--- src/rtl/add_approx_pkg.sv ---
// -----------------------------------------------------------------------------
// add_approx_pkg
//   Shared definitions for the pipelined lower-part-OR (LOA) approximate adder.
//
//   CNT_W    width of the delivered-error counter.
//   clamp_k  limits a requested approximation depth to the configured maximum.
//   k_width  width of the k field/port for a given maximum depth (never 0).
//
//   The stage payload struct depends on the adder width, so it is declared
//   inside add_approx_pipe, where WIDTH is known. Packages cannot be
//   parameterised.
// -----------------------------------------------------------------------------
package add_approx_pkg;

  localparam int CNT_W = 16;

  // Depth requests above the configured maximum saturate rather than wrap.
  function automatic int unsigned clamp_k(input int unsigned k,
                                          input int unsigned max_k);
    return (k > max_k) ? max_k : k;
  endfunction

  // A zero-width port is illegal, so MAX_K = 0 still gets one bit.
  function automatic int unsigned k_width(input int unsigned max_k);
    return (max_k > 0) ? $clog2(max_k + 1) : 1;
  endfunction

endpackage

--- src/rtl/add_approx_seg.sv ---
// -----------------------------------------------------------------------------
// add_approx_seg
//   One SEG-bit slice of a lower-part-OR approximate adder (combinational).
//   Slice bits whose global position is below k are the OR of the operands.
//   Those bits do not take part in the carry chain. The only exception is
//   bit k-1, whose AND becomes the carry into bit k. Bits at position k and
//   above form an ordinary ripple adder fed by cin.
//
// Ports
//   a, b       operand slices                     (SEG bits)
//   cin        carry from the slice below
//   k          clamped approximation depth        (KW bits)
//   seg_index  slice number; global bit = seg_index*SEG + j
//   sum        result slice                       (SEG bits)
//   cout       carry to the slice above
// -----------------------------------------------------------------------------
module add_approx_seg
  import add_approx_pkg::*;
#(
  parameter int SEG = 4,
  parameter int KW  = 3,
  parameter int IW  = 1
) (
  input  logic [SEG-1:0] a,
  input  logic [SEG-1:0] b,
  input  logic           cin,
  input  logic [KW-1:0]  k,
  input  logic [IW-1:0]  seg_index,
  output logic [SEG-1:0] sum,
  output logic           cout
);

  always_comb begin
    logic        c;
    int unsigned pos;
    int unsigned kk;
    c   = cin;
    sum = '0;
    pos = 0;
    kk  = 32'(k);
    for (int j = 0; j < SEG; j++) begin
      pos = 32'(seg_index) * 32'(SEG) + 32'(j);
      if (pos < kk) begin
        // Approximate region: the carry chain is cut. Only the topmost
        // approximated bit seeds the carry into the exact upper part.
        sum[j] = a[j] | b[j];
        c      = (pos + 32'd1 == kk) ? (a[j] & b[j]) : 1'b0;
      end else begin
        sum[j] = a[j] ^ b[j] ^ c;
        c      = (a[j] & b[j]) | (c & (a[j] ^ b[j]));
      end
    end
    cout = c;
  end

endmodule

--- src/rtl/add_approx_pipe.sv ---
// -----------------------------------------------------------------------------
// add_approx_pipe
//   Pipelined lower-part-OR approximate adder with a runtime approximation
//   depth carried with each beat. The WIDTH-bit add is split into STAGES
//   slices of SEG = WIDTH/STAGES bits. Each slice is computed by an
//   add_approx_seg and then registered. The carry ripples from one register
//   bank to the next. The operands, k and the partial sum ride along with
//   the beat. Result latency is STAGES cycles. Throughput is one beat per
//   cycle while the output is drained.
//
//   Flow control uses one global advance (adv = ~out_valid | out_ready).
//   Every bank moves together, or every bank holds. Bubbles stay in place.
//
// Build option
//   `define ERR_MON_EN  adds a parallel exact adder in the same banks.
//     It drives err_abs and keeps the delivered-error statistics
//     err_max and err_cnt.
//   Without it, the three error outputs are tied to 0 and err_clr is
//   unused. The approximate sum and its timing are the same in both builds.
//
// Ports
//   clk, rst            clock (rising edge); asynchronous active-high reset
//   in_valid/in_ready   input handshake; a beat is taken when both are high
//   in_a, in_b          operands (WIDTH bits)
//   in_k                requested approximate LSB count; clamped to MAX_K
//   out_valid/out_ready output handshake
//   out_sum             approximate sum (WIDTH+1 bits; MSB = top carry)
//   err_clr             zero err_max/err_cnt next cycle (wins over update)
//   err_abs             |exact - approx| of the presented result
//   err_max             largest err_abs delivered since reset/clear
//   err_cnt             delivered results with err_abs != 0 (saturating)
// -----------------------------------------------------------------------------
module add_approx_pipe
  import add_approx_pkg::*;
#(
  parameter  int WIDTH  = 8,
  parameter  int STAGES = 2,
  parameter  int MAX_K  = 4,
  localparam int KW     = k_width(MAX_K)
) (
  input  logic             clk,
  input  logic             rst,
  input  logic             in_valid,
  output logic             in_ready,
  input  logic [WIDTH-1:0] in_a,
  input  logic [WIDTH-1:0] in_b,
  input  logic [KW-1:0]    in_k,
  output logic             out_valid,
  input  logic             out_ready,
  output logic [WIDTH:0]   out_sum,
  input  logic             err_clr,
  output logic [WIDTH:0]   err_abs,
  output logic [WIDTH:0]   err_max,
  output logic [CNT_W-1:0] err_cnt
);

  localparam int SEG = WIDTH / STAGES;
  localparam int IW  = (STAGES > 1) ? $clog2(STAGES) : 1;

  // Parameter sanity checks at elaboration time.
  if (WIDTH % STAGES != 0) begin : g_split_check
    $error("add_approx_pipe: WIDTH must be a multiple of STAGES");
  end
  if (MAX_K < 0 || MAX_K > WIDTH) begin : g_maxk_check
    $error("add_approx_pipe: MAX_K must lie in 0..WIDTH");
  end

  // Everything one beat carries between banks. sum/esum fill from the
  // bottom slice upward. carry/ecarry hold the carry out of the slice
  // most recently computed.
  typedef struct packed {
    logic             valid;
    logic [WIDTH-1:0] a;
    logic [WIDTH-1:0] b;
    logic [KW-1:0]    k;
    logic             carry;
    logic [WIDTH-1:0] sum;
`ifdef ERR_MON_EN
    logic             ecarry;
    logic [WIDTH-1:0] esum;
`endif
  } stage_t;

  logic          adv;
  logic [KW-1:0] k_in;
  stage_t        head;
  stage_t        last;

  assign adv      = ~out_valid | out_ready;
  assign in_ready = adv;
  assign k_in     = KW'(clamp_k(32'(in_k), MAX_K));

  // Payload presented to bank 0. The sum is empty and there is no carry.
  always_comb begin
    head       = '0;
    head.valid = in_valid;
    head.a     = in_a;
    head.b     = in_b;
    head.k     = k_in;
  end

  genvar gi;
  for (gi = 0; gi < STAGES; gi++) begin : g_stage
    stage_t         src;
    stage_t         stage_next;
    stage_t         stage_reg;
    logic [SEG-1:0] slice;
    logic           cout;

    if (gi == 0) begin : g_src_head
      assign src = head;
    end else begin : g_src_prev
      assign src = g_stage[gi-1].stage_reg;
    end

    add_approx_seg #(
      .SEG (SEG),
      .KW  (KW),
      .IW  (IW)
    ) u_seg (
      .a         (src.a[gi*SEG +: SEG]),
      .b         (src.b[gi*SEG +: SEG]),
      .cin       (src.carry),
      .k         (src.k),
      .seg_index (IW'(gi)),
      .sum       (slice),
      .cout      (cout)
    );

`ifdef ERR_MON_EN
    // Exact reference slice. It keeps its own carry chain, independent of k.
    logic [SEG:0] exact_seg;
    assign exact_seg = {1'b0, src.a[gi*SEG +: SEG]}
                     + {1'b0, src.b[gi*SEG +: SEG]}
                     + {{SEG{1'b0}}, src.ecarry};
`endif

    always_comb begin
      stage_next                     = src;
      stage_next.carry               = cout;
      stage_next.sum[gi*SEG +: SEG]  = slice;
`ifdef ERR_MON_EN
      stage_next.ecarry              = exact_seg[SEG];
      stage_next.esum[gi*SEG +: SEG] = exact_seg[SEG-1:0];
`endif
    end

    // Reset drops every beat in flight. There is no partial output.
    always_ff @(posedge clk or posedge rst) begin
      if (rst) begin
        stage_reg <= '0;
      end else if (adv) begin
        stage_reg <= stage_next;
      end
    end
  end

  assign last      = g_stage[STAGES-1].stage_reg;
  assign out_valid = last.valid;
  assign out_sum   = {last.carry, last.sum};

`ifdef ERR_MON_EN
  logic [WIDTH:0]   approx_val;
  logic [WIDTH:0]   exact_val;
  logic [WIDTH:0]   diff;
  logic [WIDTH:0]   max_reg;
  logic [CNT_W-1:0] cnt_reg;
  logic             unused_tail;

  assign approx_val = {last.carry, last.sum};
  assign exact_val  = {last.ecarry, last.esum};

  // The approximation can land on either side of the exact sum. One example
  // is the carry seeded by bit k-1 when both operands have all low bits set.
  // So the magnitude is taken both ways.
  always_comb begin
    diff = '0;
    if (out_valid) begin
      diff = (exact_val >= approx_val) ? (exact_val - approx_val)
                                       : (approx_val - exact_val);
    end
  end

  always_ff @(posedge clk or posedge rst) begin
    if (rst) begin
      max_reg <= '0;
      cnt_reg <= '0;
    end else if (err_clr) begin
      max_reg <= '0;
      cnt_reg <= '0;
    end else if (out_valid && out_ready) begin
      if (diff > max_reg) begin
        max_reg <= diff;
      end
      if (diff != '0 && cnt_reg != '1) begin
        cnt_reg <= cnt_reg + 1'b1;
      end
    end
  end

  assign err_abs     = diff;
  assign err_max     = max_reg;
  assign err_cnt     = cnt_reg;
  assign unused_tail = ^{last.a, last.b, last.k};
`else
  logic unused_tail;

  assign err_abs     = '0;
  assign err_max     = '0;
  assign err_cnt     = '0;
  assign unused_tail = ^{last.a, last.b, last.k, err_clr};
`endif

endmodule
--- config.mk ---
export PLATFORM = ihp-sg13g2
export DESIGN_NAME = add_approx_pipe
export DESIGN_NICKNAME = d
export VERILOG_FILES = /design/src/rtl/add_approx_pkg.sv /design/src/rtl/add_approx_seg.sv /design/src/rtl/add_approx_pipe.sv
export SDC_FILE = /design/constraint.sdc
export NUM_CORES = 1
export LEC_CHECK = 0
export ABC_AREA = 1
export BUFFER_PORTS_ARGS = -buffer_cell sg13g2_buf_2
export CAP_MARGIN = 20
export CORE_MARGIN = 20
export CORE_UTILIZATION = 50
export DETAILED_ROUTE_END_ITERATION = 16
export GPL_ROUTABILITY_DRIVEN = 0
export PLACE_DENSITY = 0.82
export SYNTH_ARGS = -nofsm -noshare
export SYNTH_HDL_FRONTEND = slang
export SYNTH_SLANG_ARGS = --single-unit
--- constraint.sdc ---
create_clock -name clk -period 3 [get_ports clk]
set_clock_uncertainty 0.05 [all_clocks]
set_input_delay 0.6 -clock clk [delete_from_list [all_inputs] [get_ports clk]]
set_output_delay 0.6 -clock clk [all_outputs]
set_load 0.005 [all_outputs]
==> metrics.txt, run 1 <==
Final Non-Filler Cells=between 200 and 250; Post-CTS Setup Inserts=0; top cells by area, synth=dfrbpq_1, buf_1, nand2_1; TritonCTS Buffers=5; Top Metal Used=Metal4; Crit path top cell by count=buf_2; critical path endpoint category=output pin; Clock transition at path regs=roughly 0.04 ns; initial antenna violation count=0; Slew @ Worst Pin=about 0.24 ns; Layout area overhead=13.4%; Final Max Tran Viols=0; FF-to-FF Start=out_valid; row count=18; CP max stage delay=between 0.2 and 0.25 ns; global-route wire length before repair=~7700 um; Iter 0 DRT Violations=45; max-cap viol count=0; htree depth=2; status=completed; DR pass1 iterations=4; routed vias=1144; grt ovf=0; Lkg Pwr=roughly 130 nW; vias per cell=4.85; top_reg_cell synth=dfrbpq_1; Worst Hold Launch=out_sum[4]; NumNets Final=261; DRC viols=0; Peak Freq=545 MHz; register area share after synthesis=0.480; Port Buf Inserts=33; hold_ws=0.240 ns; Yosys warnings=1; Crit Path Max Fanout=7; startpoint types=primary input; top cell type's share of synthesized area=0.480; clk buf depth=2; I/O pin count=slightly below 70; Die ar.=13100 um2; aggregate global-route resource usage=0.0567; max FFs per register=17; endpoints failing hold=0; DIE HEIGHT=114 um; setup tns final=0 ns; die extent in x=114 um; Worst EP arrival=1.19 ns; slowest cell on the critical path=inv_1; # placed instances=230; Setup Viol. Count Final=0; slew margin rel.=0.905; cts hold-fix bufs=0; final core occ=0.622; post-cts sizing count=0; Metal3 Routed Length=between 2000 and 2500 um; cell taking the most area after synthesis=dfrbpq_1; post-route ant nets=0; CP Launch Point=out_ready; HPWL Detailed=~4300 um; core area=around 5000 um2; Mean Syn Cell Area=14.1 um2; fin crit share=0.612; vias in the first global route=around 1200; largest net degree at the start of global routing=9; crit-path cells=buf_2 > nor2b_1 > inv_1 > buf_2; synth cell count leaders=buf_1, nand2_1, dfrbpq_1, inv_1, o21ai_1; WL Metal2=2910 um; tap cells=0; Unique masters post-synth=23; RSZ-0062 raised after global routing=no; top-count cell post-synth=buf_1; Seq cells post-synth=27; CTS tree=built; critical path required time=2.35 ns; clock root buffer=buf_4; Post-Synthesis Cell Area=2760 um2; Clock Latency Late Sink=roughly 0.19 ns; total inserted antenna cells=0; share of layout cells above drive strength 1=0.191; routed wire length=between 5000 and 6000 um; worst vdd ir=4.95 mV; Tmin final=1.84 ns; HP Class=reg -> reg; post-DR wirelength/cell=21.6 um; kind of critical path=in -> out; Metal4 WL post-DR=approximately 61 um; max-fanout violation count=0; Pwr per Cell Area=around 280 nW/um2; Synth Instances=between 150 and 200; initial core utilization=0.548; Num Clock Sinks=27
-- cell type report --
cell class / instances / area (um2)
Multi-Input combinational cell: 105 / 980
Fill cell: 280 / 1900
Clock buffer: 5 / 72.6
Inverter: 23 / 142
Timing Repair Buffer: 41 / 357
Clock inverter: 1 / 5.44
Tie cell: 34 / 247
Sequential cell: 27 / 1320
-- per-stage QoR --
stage                     area, um2  setup WS, ns  power (mW)
after CTS                      3130          1.16       0.873
after global routing           3130          1.09       0.909
after floorplan                3000          1.41       0.685
after global placement         3050          1.18       0.731
final                          3130          1.16       0.867
after detailed placement       3050          1.17       0.739
-- metal layers --
| metal | vias up | track usage |
|---|---|---|
| Metal1 | 657 | - |
| Metal2 | 474 | 0.147 |
| Metal3 | 13 | 0.0872 |
| Metal4 | 0 | 0 |
| Metal5 | - | 0 |
-- worst max-delay path, delay by kind of cell --
kind | cells | cell delay, ns
buf+inv | 3 | 0.40
simple gates | 1 | 0.19
-- report_power, final --
| group | switching [mW] | total, mW | internal [mW] |
|---|---|---|---|
| Sequential | 0.0225 | 0.580 | 0.558 |
| Clock | 0.0709 | 0.134 | 0.0626 |
| Combinational | 0.0823 | 0.153 | 0.0704 |
-- cells by family after synthesis --
group                  after synthesis  synth area share
buffers and inverters               62             0.163
flip-flops                          27             0.480
AO/OA/AOI/OAI                       31             0.105
multiplexers                         7            0.0461
XOR/XNOR                             4            0.0211
AND/OR/NAND/NOR                     63             0.184
other                                1           0.00263
-- path summary, 6_finish.rpt --
| check | slack [ns] | end | cells after the start |
|---|---|---|---|
| setup / recovery | 1.16 | in_ready | 4 |
| hold / removal | 0.24 | out_sum[4] | 2 |
| setup reg to reg | 1.84 | g_stage[0].stage_reg[10] | 6 |
| hold reg to reg | 0.24 | out_sum[4] | 2 |
| max in group asynchronous | 1.68 | g_stage[0].stage_reg[0] | 4 |
| min in group asynchronous | 0.69 | out_sum[8] | 2 |
-- cell usage in the layout (no fill, tap or decap), types with 2 or more instances in the layout --
master / count
tielo: 34
buf_2: 33
nand2_1: 30
dfrbpq_1: 27
inv_1: 21
o21ai_1: 15
nor2_1: 13
a21oi_1: 12
nand3_1: 8
buf_1: 8
mux2_1: 7
buf_4: 5
nor2b_1: 4
a22oi_1: 4
inv_4: 3
nand2_2: 3
xnor2_1: 2
xor2_1: 2
(Power assumes the default switching activity.)
==> inputs of run 2 (changes only) <==
Settings changed: ABC_AREA 1 to 0, CORE_UTILIZATION 50 to 47, PLACE_DENSITY 0.82 to 0.78.
Clock period 3 ns to 1.6 ns, I/O delays scaled along.
==> metrics.txt, run 2 <==
status=completed; fillers=390 (+39%); max-cap viol count=0 (unchanged); die extent in x=123 um (+7.2%); share of layout cells above drive strength 1=0.179 (-0.0113); post-synthesis mux area share=0.0737 (+0.0276); NumNets Final=287 (+10%); Iter 0 DRT Violations=77 (+71%); register area share after synthesis=0.413 (-0.0663); DRC viols=0 (unchanged); clock root buffer=buf_4; HPWL Detailed=4880 um (+14%); DIE HEIGHT=123 um (+7.2%); vias in the first global route=1439 (+18%); Num Clock Sinks=27 (unchanged); Post-Synthesis Cell Area=3200 um2 (+16%); CTS tree=built; fin crit share=0.769; Final WS setup=0.369 ns (-0.795 ns); slowest cell on the critical path=dfrbpq_1; Peak Freq=812 MHz; Slew @ Worst Pin=0.217 ns (-0.0210 ns); top-count cell post-synth=buf_1; Layout area overhead=11.0%; Unique masters post-synth=33 (+43%); Synth Instances=217 (+11%); max FFs per register=17 (unchanged); slew margin rel.=0.914 (+0.00837); critical path endpoint category=output pin; total inserted antenna cells=0 (unchanged); Setup Viol. Count Final=0 (unchanged); initial core utilization=0.491 (-0.0571); Final Max Tran Viols=0 (unchanged); Compound-Gate Fraction of Synth Area=0.142 (+0.0377); Lkg Pwr=196 nW (+48%); Crit Path Max Fanout=8 (+1); Pwr per Cell Area=483 nW/um2 (+74%); pre-CTS setup slack=0.318 ns (-0.853 ns); startpoint types=flip-flop; endpoints failing hold=0 (unchanged); top cell type's share of synthesized area=0.413 (-0.0663); vias per cell=5.53 (+14%); initial antenna violation count=0 (unchanged); row count=21 (+3); top_reg_cell synth=dfrbpq_1; Yosys warnings=1 (unchanged); Tmin final=1.23 ns; post-route ant nets=0 (unchanged); Die ar.=15000 um2 (+15%); DR pass1 iterations=4 (unchanged); max-fanout violation count=0 (unchanged); worst vdd ir=4.84 mV (-2.2%); global-route wire length before repair=9060 um (+17%); synth cell count leaders=buf_1, dfrbpq_1, o21ai_1, nand2_1, nor2_1; Seq cells post-synth=27 (unchanged); Mean Syn Cell Area=14.7 um2 (+4.3%); setup tns final=0 ns (unchanged); critical path required time=1.23 ns (-1.12 ns); largest family of logic cells by synthesized area=simple AND/OR/NAND/NOR gates; grt ovf=0 (unchanged); most frequent cells in the layout=tielo, buf_2, dfrbpq_1, o21ai_1, nand2_1; routed wire length=5870 um (+15%); Bufs and invs on worst path=3 (unchanged); RSZ-0062 raised after global routing=no; cts hold-fix bufs=0 (unchanged); post-DR wirelength/cell=22.4 um (+3.5%); xor/xnor share of the synthesized area=0.00907 (-0.0120); htree depth=2 (unchanged); CP max stage delay=0.18 ns (-0.03 ns); largest net degree at the start of global routing=9 (unchanged); clk buf depth=2 (unchanged); HP Class=in -> reg; final core occ=0.545 (-0.0763); Clock Latency Late Sink=0.20 ns (about the same); CP top delay family=buffers and inverters; Post-CTS Setup Inserts=0 (unchanged); Port Buf Inserts=33 (unchanged); post-cts sizing count=0 (unchanged); tap cells=0 (unchanged); routed vias=1448 (+27%); simple logic cell fraction of the synthesized area=0.225 (+0.0415); top cells by area, synth=dfrbpq_1, buf_1, mux2_1; I/O pin count=69 (unchanged); Final Power=1.72 mW (+98%); cell taking the most area after synthesis=dfrbpq_1; crit-path cells=nor2b_1 > inv_2 > buf_1 > buf_2; aggregate global-route resource usage=0.0539 (-0.00281); Worst EP arrival=0.86 ns (-0.33 ns); TritonCTS Buffers=5 (unchanged); kind of critical path=reg -> out; core area=6520 um2 (+30%); Clock transition at path regs=0.05 ns (about the same)
==> run 2: path summary, 6_finish.rpt <==
check | slack, ns | startpoint | cells after the start | to
setup / recovery | 0.37 | out_valid | 4 | in_ready
hold / removal | 0.22 | in_b[5] | 3 | g_stage[0].stage_reg[17]
setup reg to reg | 0.41 | g_stage[0].stage_reg[25] | 6 | out_sum[6]
hold reg to reg | 0.23 | g_stage[0].stage_reg[28] | 1 | out_valid
max in group asynchronous | 0.74 | rst | 4 | out_sum[5]
min in group asynchronous | 0.39 | rst | 2 | out_sum[8]
==> run 2: where the power goes <==
group          internal, mW  switching (mW)
combinational         0.175           0.179
sequential             1.05          0.0550
clock                 0.117           0.141
==> run 2: cells by family after synthesis <==
group,count (synthesis)
and+or+nand+nor,80
DFF,27
other,1
xor gates and xnor gates,2
buffers and inverters,51
AOI/OAI and AO/OA,43
muxes,13
==> run 2: area by class of cell <==
| type | instances | area, um2 | area share |
|---|---|---|---|
| Inverter | 8 | 47.2 | 0.0133 |
| Tie cell | 34 | 247 | 0.0695 |
| Timing Repair Buffer | 49 | 417 | 0.117 |
| Clock inverter | 1 | 5.44 | 0.00153 |
| Sequential cell | 27 | 1320 | 0.372 |
| Multi-Input combinational cell | 138 | 1440 | 0.406 |
| Clock buffer | 5 | 72.6 | 0.0204 |
==> run 2: per-layer routing <==
| metal | track usage | wire length, um | up-vias |
|---|---|---|---|
| Metal1 | - | - | 795 |
| Metal2 | 0.139 | 3160 | 627 |
| Metal3 | 0.0834 | 2620 | 26 |
| Metal4 | 0 | 89 | 0 |
| Metal5 | 0 | 0 | - |
==> run 2: per-stage QoR <==
step	cells	hold slack, ns	cell area (um2)
after floorplan	250	0.213	3440
after global placement	256	0.216	3470
after detailed placement	256	0.221	3470
after CTS	262	0.220	3550
after global routing	262	0.214	3550
final	262	0.223	3550
==> run 2: tightest hold or removal path: stages <==
cell and delay (ns):
buf_2 0.06, nand2_1 0.03, o21ai_1 0.03
==> inputs of run 3 (changes only) <==
Settings changed: ABC_AREA 0 to 1, CORE_UTILIZATION 47 to 49, PLACE_DENSITY 0.78 to 0.81.
Clock period 1.6 ns to 1.3 ns, I/O delays scaled along.
==> metrics.txt, run 3 (synthesis gave the netlist of run 1 again) <==
max FFs per register=17 (unchanged); Clock Latency Late Sink=0.20 ns (about the same); DRC viols=0 (unchanged); global-route wire length before repair=7340 um (-19%); post-cts sizing count=0 (unchanged); commonest non-fill, non-tap cell in the layout=buf_2; Port Buf Inserts=33 (unchanged); critical path endpoint category=flip-flop; cts hold-fix bufs=0 (unchanged); DIE HEIGHT=115 um (-6.1%); I/O pin count=69 (unchanged); TritonCTS Buffers=5 (unchanged); DR pass1 iterations=4 (unchanged); setup tns final=0 ns (unchanged); tap cells=0 (unchanged); NumNets Final=266 (-7.3%); most frequent cells in the layout=buf_2, tielo, nand2_1, dfrbpq_1, inv_1; row count=19 (-9.5%); endpoints failing hold=0 (unchanged); Iter 0 DRT Violations=105 (+36%); fin area=3170 um2 (-11%); Tmin final=between 1 and 1.5 ns; HPWL Detailed=4120 um (-16%); Bufs and invs on worst path=0 (-3); slowest cell on the critical path=dfrbpq_1; Clock transition at path regs=0.05 ns (about the same); CTS tree=built; worst vdd ir=3.46 mV (-29%); Num Clock Sinks=27 (unchanged); startpoint types=flip-flop; initial core utilization=0.516 (+0.0249); core area=5340 um2 (-18%); crit-path cells=nand2_1 > nand2_2 > nor2b_1 > nand2_1 > nand2_1 > nand2_1 > nand3_1 > nand3_1 > nand3_1 > nand2_1; routed wire length=4930 um (-16%); critical path depth=10 (+6); Die ar.=13200 um2 (-12%); slew margin rel.=0.914 (about the same); max-cap viol count=0 (unchanged); clk buf depth=2 (unchanged); fillers=301 (-23%); fin crit share=0.853; Slew @ Worst Pin=0.215 ns (-0.00154 ns); kind of critical path=reg -> reg; Setup Viol. Count Final=0 (unchanged); clock root buffer=buf_4; r2r worst-path depth=10 (+4); post-DR wirelength/cell=20.5 um (-8.7%); Final Max Tran Viols=0 (unchanged); initial antenna violation count=0 (unchanged); largest net degree at the start of global routing=9 (unchanged); htree depth=2 (unchanged); max-fanout violation count=0 (unchanged); DP Area=3090 um2 (-11%); CP top delay family=simple AND/OR/NAND/NOR gates; final core occ=0.593 (+0.0476); Post-CTS Setup Inserts=0 (unchanged); die extent in x=115 um (-6.1%); status=completed; total inserted antenna cells=0 (unchanged); WHS Path Cells=3 (unchanged); vias in the first global route=1160 (-19%); share of layout cells above drive strength 1=0.199 (+0.0198); aggregate global-route resource usage=0.0543 (+0.000402); Lkg Pwr=151 nW (-23%); Peak Freq=901 MHz; Worst EP arrival=1.15 ns (+0.29 ns); CP max stage delay=0.21 ns (+0.03 ns); post-route ant nets=0 (unchanged); RSZ-0062 raised after global routing=no; Pwr per Cell Area=631 nW/um2 (+31%); vias per cell=4.83 (-13%); critical path required time=1.34 ns (+0.11 ns); grt ovf=0 (unchanged); Crit Path Max Fanout=4 (-4); routed vias=1163 (-20%); Layout area overhead=14.9%; HP Class=in -> reg; Crit path top cell by count=nand2_1
[run 3: cell count changes in the layout (fill, tap and decap cells not counted), moves of 5 or more]
| cell | previous run | this run |
|---|---|---|
| mux2_1 | 13 | 7 |
| nand3_1 | 3 | 8 |
| nor4_1 | 8 | 0 |
| a221oi_1 | 8 | 0 |
| buf_1 | 15 | 10 |
| nand2_1 | 18 | 30 |
| nand2b_1 | 7 | 1 |
| nor3_1 | 6 | 1 |
| inv_1 | 7 | 21 |
[run 3: path summary, 6_finish.rpt]
path / startpoint / to / slack (ns)
setup / recovery: g_stage[0].stage_reg[11] / out_sum[7] / 0.19
hold / removal: in_b[4] / g_stage[0].stage_reg[16] / 0.19
setup reg to reg: g_stage[0].stage_reg[11] / out_sum[7] / 0.19
hold reg to reg: out_sum[0] / out_sum[0] / 0.24
max in group asynchronous: rst / out_sum[1] / 0.56
min in group asynchronous: rst / out_sum[8] / 0.35
[run 3: report_power, final]
part	internal, mW	switching, mW
combinational	0.168	0.185
sequential	1.29	0.0517
clock	0.144	0.163
total	1.60	0.400
[run 3: routing by layer]
metal | wire (um) | vias up | GRT usage
Metal5 | 0 | - | 0
Metal4 | 71 | 0 | 0
Metal3 | 2040 | 12 | 0.0772
Metal2 | 2820 | 490 | 0.149
Metal1 | - | 661 | -
[run 3: worst register-to-register path, stage delays in order, from the launching register on]
cell	delay (ns)
dfrbpq_1	0.21
nand2_1	0.13
nand2_2	0.07
nor2b_1	0.04
nand2_1	0.04
nand2_1	0.08
nand2_1	0.07
nand3_1	0.11
nand3_1	0.08
nand3_1	0.08
nand2_1	0.04
[run 3: final cells by class]
| type | instances | area [um2] | share of cell area |
|---|---|---|---|
| inverter | 23 | 142 | 0.0447 |
| multi-input combinational | 105 | 980 | 0.309 |
| clock inverter | 1 | 5.44 | 0.00172 |
| timing repair buffer | 46 | 399 | 0.126 |
| tie | 34 | 247 | 0.0779 |
| clock buffer | 5 | 72.6 | 0.0229 |
| sequential | 27 | 1320 | 0.418 |
[run 3: per-stage QoR]
stage	worst slack, ns	power [mW]	hold WS, ns	instances
floorplan	0.231	1.58	0.216	228
global placement	0.101	1.69	0.227	235
detailed placement	0.0894	1.70	0.231	235
CTS	0.187	2.01	0.188	241
global route	0.0606	2.10	0.177	241
finish	0.191	2.00	0.191	241
